**src/rtl/seq_det_pkg.sv**
```systemverilog
// Shared constants, overlap-mode type and sizing helper for the multi-pattern sequence detector.
package seq_det_pkg;

    localparam int PAT_LEN_MAX = 16;
    localparam int NUM_PAT_MAX = 8;

    typedef enum logic {
        MODE_NON_OVL = 1'b0,
        MODE_OVL     = 1'b1
    } ovl_mode_t;

    // Fill counter must reach PAT_LEN itself, hence the +1.
    function automatic int fill_width(input int pat_len);
        return $clog2(pat_len + 1);
    endfunction

endpackage

```
**src/rtl/seq_match_lane.sv**
```systemverilog
// One pattern lane: pattern register, fill counter, registered match flag and match counter.
// Match counter present only when SEQ_DET_CNT_EN is defined; otherwise cnt is tied to zero.
module seq_match_lane
    import seq_det_pkg::*;
#(
    parameter int                 PAT_LEN = 4,
    parameter int                 CNT_W   = 8,
    parameter logic [PAT_LEN-1:0] PAT_RST = '0
) (
    input  logic               clk,
    input  logic               rst_n,
    input  logic               in_valid,
    input  logic               overlap_en,
    input  logic               pat_load,
    input  logic [PAT_LEN-1:0] pat_data,
    input  logic [PAT_LEN-1:0] hist_nxt,
    input  logic               clear_cnt,
    output logic               match,
    output logic [CNT_W-1:0]   cnt
);

    localparam int            FW   = fill_width(PAT_LEN);
    localparam logic [FW-1:0] FULL = FW'(PAT_LEN);

    logic [PAT_LEN-1:0] pat;
    logic [FW-1:0]      fill;
    logic [FW-1:0]      fill_nxt;
    logic               hit;
    ovl_mode_t          mode;

    assign mode = overlap_en ? MODE_OVL : MODE_NON_OVL;

    always_comb begin
        fill_nxt = (fill == FULL) ? fill : fill + FW'(1);
        hit      = in_valid && (hist_nxt == pat) && (fill_nxt == FULL);
    end

    always_ff @(posedge clk or negedge rst_n) begin
        if (!rst_n) begin
            pat   <= PAT_RST;
            fill  <= '0;
            match <= 1'b0;
        end else if (pat_load) begin
            pat   <= pat_data;
            fill  <= '0;
            match <= 1'b0;
        end else begin
            match <= hit;
            if (in_valid)
                fill <= (hit && mode == MODE_NON_OVL) ? '0 : fill_nxt;
        end
    end

`ifdef SEQ_DET_CNT_EN
    // A load masks the match flag, so it must mask the increment too.
    always_ff @(posedge clk or negedge rst_n) begin
        if (!rst_n)
            cnt <= '0;
        else if (clear_cnt)
            cnt <= '0;
        else if (hit && !pat_load && cnt != '1)
            cnt <= cnt + CNT_W'(1);
    end
`else
    logic unused_clear_cnt;
    assign unused_clear_cnt = clear_cnt;
    assign cnt = '0;
`endif

endmodule

```
**src/rtl/multi_seq_detector.sv**
```systemverilog
// Serial detector for NUM_PAT runtime-loadable patterns sharing one history shift register.
// Optional match counters enabled by defining SEQ_DET_CNT_EN.
module multi_seq_detector
    import seq_det_pkg::*;
#(
    parameter int                         PAT_LEN = 4,
    parameter int                         NUM_PAT = 2,
    parameter int                         CNT_W   = 8,
    parameter logic [NUM_PAT*PAT_LEN-1:0] PAT_RST = 8'h75
) (
    input  logic                       clk,
    input  logic                       rst_n,
    input  logic                       in_valid,
    input  logic                       in,
    input  logic                       overlap_en,
    input  logic                       pat_load,
    input  logic [NUM_PAT*PAT_LEN-1:0] pat_data,
    input  logic                       clear_cnt,
    output logic [NUM_PAT-1:0]         match,
    output logic                       op,
    output logic [NUM_PAT*CNT_W-1:0]   match_cnt
);

    logic [PAT_LEN-1:0] hist;
    logic [PAT_LEN-1:0] hist_nxt;

    assign hist_nxt = {hist[PAT_LEN-2:0], in};

    always_ff @(posedge clk or negedge rst_n) begin
        if (!rst_n)
            hist <= '0;
        else if (pat_load)
            hist <= '0;
        else if (in_valid)
            hist <= hist_nxt;
    end

    for (genvar k = 0; k < NUM_PAT; k++) begin : g_lane
        seq_match_lane #(
            .PAT_LEN (PAT_LEN),
            .CNT_W   (CNT_W),
            .PAT_RST (PAT_RST[k*PAT_LEN +: PAT_LEN])
        ) u_lane (
            .clk        (clk),
            .rst_n      (rst_n),
            .in_valid   (in_valid),
            .overlap_en (overlap_en),
            .pat_load   (pat_load),
            .pat_data   (pat_data[k*PAT_LEN +: PAT_LEN]),
            .hist_nxt   (hist_nxt),
            .clear_cnt  (clear_cnt),
            .match      (match[k]),
            .cnt        (match_cnt[k*CNT_W +: CNT_W])
        );
    end

    assign op = |match;

endmodule
```
**config.mk**
```make
export PLATFORM = ihp-sg13g2
export DESIGN_NAME = multi_seq_detector
export DESIGN_NICKNAME = d
export VERILOG_FILES = /design/src/rtl/seq_det_pkg.sv /design/src/rtl/seq_match_lane.sv /design/src/rtl/multi_seq_detector.sv
export SDC_FILE = /design/constraint.sdc
export NUM_CORES = 1
export LEC_CHECK = 0
export BUFFER_PORTS_ARGS = -buffer_cell sg13g2_buf_2
export CAP_MARGIN = 20
export CORE_AREA = 18 18 83 86
export DETAILED_ROUTE_END_ITERATION = 8
export DIE_AREA = 0 0 101 104
export GPL_TIMING_DRIVEN = 0
export HOLD_SLACK_MARGIN = 0.15
export PLACE_DENSITY = 0.74
export SYNTH_ARGS = -nofsm -noshare
export SYNTH_HDL_FRONTEND = slang
export SYNTH_SLANG_ARGS = --single-unit
```
**constraint.sdc**
```tcl
create_clock -name clk -period 0.8 [get_ports clk]
set_input_delay 0.04 -clock clk [delete_from_list [all_inputs] [get_ports clk]]
set_output_delay 0.04 -clock clk [all_outputs]
set_load 0.1 [all_outputs]
```
After elaboration in Yosys (flattened, before gate mapping)
Index checks and enable logic that the tools add are counted.

Add/subtract/negate cells: 2. $mul: 0. Mux-type cells: 13. Bitwise logic cells: 1. Shift-type cells: 0. Magnitude comparators: 0. Divide/modulo/power cells: 0. Equal/unequal tests: 6. Reduce and logical (&&, ||, !) cells: 8.

Operators by type and width (count): $mux 3 (10); $eq 3x3->1 const B (4); $eq 4x4->1 (2); $add 3x1->3 const B (2); $logic_and 1x1->1 (6); $mux 1 (3); $reduce_bool 2->1 (1); $reduce_or 2->1 (1); $not 1->1 (1).

RAM bits: 0. Memories kept: 0. Output and inout port bits: 19. Input bits: 15. Register bits after elaboration: 19. ROM bits: 0. Bits in latches: 0.

Depth between registers and ports, before layout
Depth after elaboration: 8. Gate-level depth with buffers: 5. Gate-level depth less buffers: 4.

Hierarchy
Synthesis repeated with hierarchy kept, for this count alone.

Cells, all modules: 109. Area total of the unflattened synthesis: 1799.9 µm².

Modules (own cells, without submodules): seq_match_lane (g_lane[1].u_lane) (area an instance 787.4 µm², instances 1, cells each 48, sequential area each 391.9 µm²); seq_match_lane (g_lane[0].u_lane) (area an instance 780.2 µm², instances 1, cells each 48, sequential area each 391.9 µm²); multi_seq_detector (area an instance 232.2 µm², instances 1, cells each 13, sequential area each 147.0 µm²).

Worst setup path after synthesis
Ideal clock, no wire load.

Path type: register to register. From: reg hist[0]. To: reg g_lane[1].u_lane.fill[2]. Data arrival time: 0.615 ns. Clock period less this slack: 0.737 ns. Stages on the path, launching flop included: 5. Path buffers: 0. Path slack: 0.063 ns. Cells stage by stage: dfrbpq_1 -> xor2_1 -> nand4_1 -> nor3_2 -> nor3_1.

Cells in the longest elaborated chain, start to end: 7.

RTL lines: from (decl) (line multi_seq_detector.sv:24) `logic [PAT_LEN-1:0] hist;`; from (signal assigned) (line multi_seq_detector.sv:35) `hist <= hist_nxt;`; $eq 4x4->1 (line seq_match_lane.sv:35) `hit = in_valid && (hist_nxt == pat) && (fill_nxt == FULL);`; $logic_and 1x1->1 (2 in a row) (line seq_match_lane.sv:35); $logic_and 1x1->1 (line seq_match_lane.sv:50) `fill <= (hit && mode == MODE_NON_OVL) ? '0 : fill_nxt;`; $mux 3 (line seq_match_lane.sv:50); $mux 3 (line seq_match_lane.sv:49) `if (in_valid)`; $mux 3 (line seq_match_lane.sv:43) `end else if (pat_load) begin`; to (signal assigned) (line seq_match_lane.sv:50); to (decl) (line seq_match_lane.sv:26) `logic [FW-1:0] fill;`.

No other way between the ends. The select of a mux whose other input is x is not followed. A chain may end at the register's enable or synchronous reset.

Final worst setup path
From: reg hist[1]. To: reg g_lane[1].u_lane.fill[2].

The elaborated chain is that of the path after synthesis.

==> metrics.md <==
| Metric | Value |
|---|---|
| Status | finished, violations left |
| Violated checks | setup timing |
| Vias in the first global route | 918 |
| Pin count of the biggest net entering global routing | 9 |
| I/O pin count | 34 |
| Die height | 104 um |
| Die width | 101 um |
| Synth top cells by count | buf_1, dfrbpq_1, a21oi_1 |
| Maximum vdd ir drop | 0.00600 V |
| Crit start category | register |
| Placer Congestion | 0.538 |
| H-tree levels | 2 |
| Synth Flop Type | dfrbpq_1 |
| Yosys warns | 1 |
| WL Metal2 | 1.92 mm |
| Hold_buf cts | 13 |
| Min-delay src | in |
| First-pass GRT wire length | 5.84 mm |
| Worst R2R Start | hist[1] |
| Number of port buffers | 14 |
| Syn Std Cell Area | 1840 um^2 |
| Skew final | 0.00641 ns |
| Detailed Routing Iterations Pass 1 | 4 |
| Total power | 2.06 mW |
| Worst Max-Slew Pin Slew | 0.230 ns |
| Max Clk Rate | 1.22 GHz |
| Detailed Route Iter0 Violations | 86 |
| Final nets | 185 |
| Routed Antenna Nets | 0 |
| Mean area per synthesized cell | 16.2 um^2 |
| Maximum clock path buffer count | 2 |
| Post-synthesis register bit count | 19 |
| DIE AREA | 10,500 um^2 |
| DR top layer | Metal4 |
| Largest family of logic cells by synthesized area | simple AND/OR/NAND/NOR gates |
| Seq/Total Area, Yosys | 50.5% |
| Setup ws final | -0.0198 ns |
| Gr ovfl total | 0 |
| Fin crit period | 0.820 ns |
| Gr usage total | 5.14% |
| Yosys top cell by area | dfrbpq_1 |
| Class of the most critical setup path | register to register |
| Clk sinks | 19 |
| Inserted Clock Buffers | 5 |
| Setup TNS | -0.0344 ns |
| Finished Core Util | 58.2% |
| CP max FO | 4 |
| Via count | 837 |
| CP max stage delay | 0.21 ns |
| Max-slew violation total from the final report | 0 |
| Largest cells by area after synthesis | dfrbpq_1, buf_1, a21oi_1 |
| Routed len/inst | 20.8 um |
| Cells after Synth | 114 |
| Metal3 WL | 1.56 mm |
| RSZ-0062 raised after global routing | yes |
| Clock slew at reported path FFs | 0.06 ns |
| CP cell instances | xor2_1 -> nand4_1 -> nor3_2 -> nor3_1 |
| WP data arrival | 0.89 ns |
| Worst EP required | 0.87 ns |
| Crit path launch | hist[1] |
| Worst slack at placement | -0.0405 ns |
| XOR/XNOR Fraction of Synth Area | 9.46% |
| HP Class | input port to register |
| Antenna Cells | 0 |
| Area growth from synthesis to layout | 30.6% |
| Initial antenna violation count | 0 |
| Simple-Gate Fraction of Synth Area | 17.8% |
| Clock root buffer master | buf_2 |
| TritonCTS clock tree | built |
| Routed Wire Length | 3.52 mm |
| Final Hold Viols | 0 |
| CP Capture Type | register |
| Routed length on Metal4 | 39 um |
| Taps Inserted | 0 |
| Ratio of cells with drive above 1 in the final layout | 17.2% |
| Pwr dens | 856 nW/um^2 |
| Netlist cell types | 22 |
| Worst-Skew Late Latency | 0.19 ns |
| Initial Util | 44.6% |
| CORE AREA | 4130 um^2 |
| Final setup viols | 2 |
| Period Utilization, post-route | 102% |
| DR vias/cell | 4.95 |
| Multiplexer share of the synthesized area | 2.96% |
| Post-synthesis compound-gate area fraction | 7.68% |
| Max Cap Viol | 0 |
| Relative slew margins | 90.8% |
| Max-fanout violation count | 0 |
| Leakage | 121 nW |
| Hpwl dp | 2.72 mm |
| DRC | 0 |
| Critical-path top delay cell | dfrbpq_2 |
| Post-synth top area share | 50.5% |
| Cell Rows | 17 |
==> cell usage in the layout (no fill, tap or decap), drive strengths merged <==
| cell type | n |
|---|---|
| tielo | 16 |
| inv | 4 |
| nor2b | 4 |
| nand2b | 8 |
| and2 | 1 |
| a22oi | 3 |
| nor3 | 6 |
| nand2 | 6 |
| o21ai | 1 |
| buf | 49 |
| dfrbpq | 19 |
| xor2 | 6 |
| nor2 | 9 |
| xnor2 | 6 |
| nand4 | 2 |
| dlygate4sd3 | 13 |
| mux2 | 3 |
| a21oi | 11 |
| or2 | 1 |
| nand3 | 1 |
==> power breakdown <==
group          switching [mW]  internal (mW)
Clock                   0.203          0.128
Combinational           0.236          0.130
Sequential             0.0301           1.33
==> registers in the layout, summed over array words and instances (netlist names) <==
| signal | count |
|---|---|
| g_lane.u_lane.fill | 6 |
| g_lane.u_lane.match | 2 |
| g_lane.u_lane.pat | 8 |
| hist | 3 |
==> area by class of cell <==
type                    instances  area [um^2]
tie cells                      16          116
clock buffers                   5         45.4
fillers                       229         1730
inverters                       3         16.3
flip-flops and latches         19          938
multi-input cells              68          706
clock inverters                 1         5.44
plain buffers                  23          189
repair buffers                 34          390
==> what timing repair did <==
action                                  CTS  global route
setup buffers                             1             0
endpoints found under the setup margin    3             4
endpoints found under the hold margin    16             7
resized for setup                         4             1
pin swaps                                 3             4
gates cloned                              0             0
==> metrics by stage <==
stage | cell area [um^2] | hold WS (ns) | instances
6_report | 2410 | 0.0592 | 169
5_1_grt | 2410 | 0.0532 | 169
4_1_cts | 2400 | 0.0585 | 169
3_5_place_dp | 2120 | 0.176 | 149
3_3_place_gp | 2080 | 0.172 | 143
2_1_floorplan | 1950 | 0.112 | 129
==> layer usage <==
| metal | GRT usage, % | vias up |
|---|---|---|
| Metal1 | - | 461 |
| Metal2 | 13.5 | 360 |
| Metal3 | 7.88 | 16 |
| Metal4 | 0 | 0 |
| Metal5 | 0 | - |
==> cell families after synthesis <==
group | count (synthesis)
simple gates | 38
mux | 3
compound gates | 15
other cells | 1
buf+inv | 26
flops | 19
xor+xnor | 12
==> worst paths after layout <==
| check | slack [ns] | endpoint | cells after the start |
|---|---|---|---|
| worst max-delay path | -0.02 | g_lane[1].u_lane.fill[2] | 4 |
| worst max register to register | -0.02 | g_lane[1].u_lane.fill[2] | 4 |
| max in group asynchronous | 0.23 | g_lane[1].u_lane.pat[2] | 3 |
| worst min register to register | 0.32 | g_lane[1].u_lane.pat[1] | 2 |
| min in group asynchronous | 0.17 | g_lane[1].u_lane.fill[1] | 2 |
| worst min-delay path | 0.06 | hist[0] | 3 |
==> worst max-delay path, delay by kind of cell, from the launching register on <==
kind             cells  cell delay [ns]
AND/OR/NAND/NOR      3             0.38
flip-flops           1             0.21
XOR/XNOR             1             0.11
(Power assumes the default switching activity.)
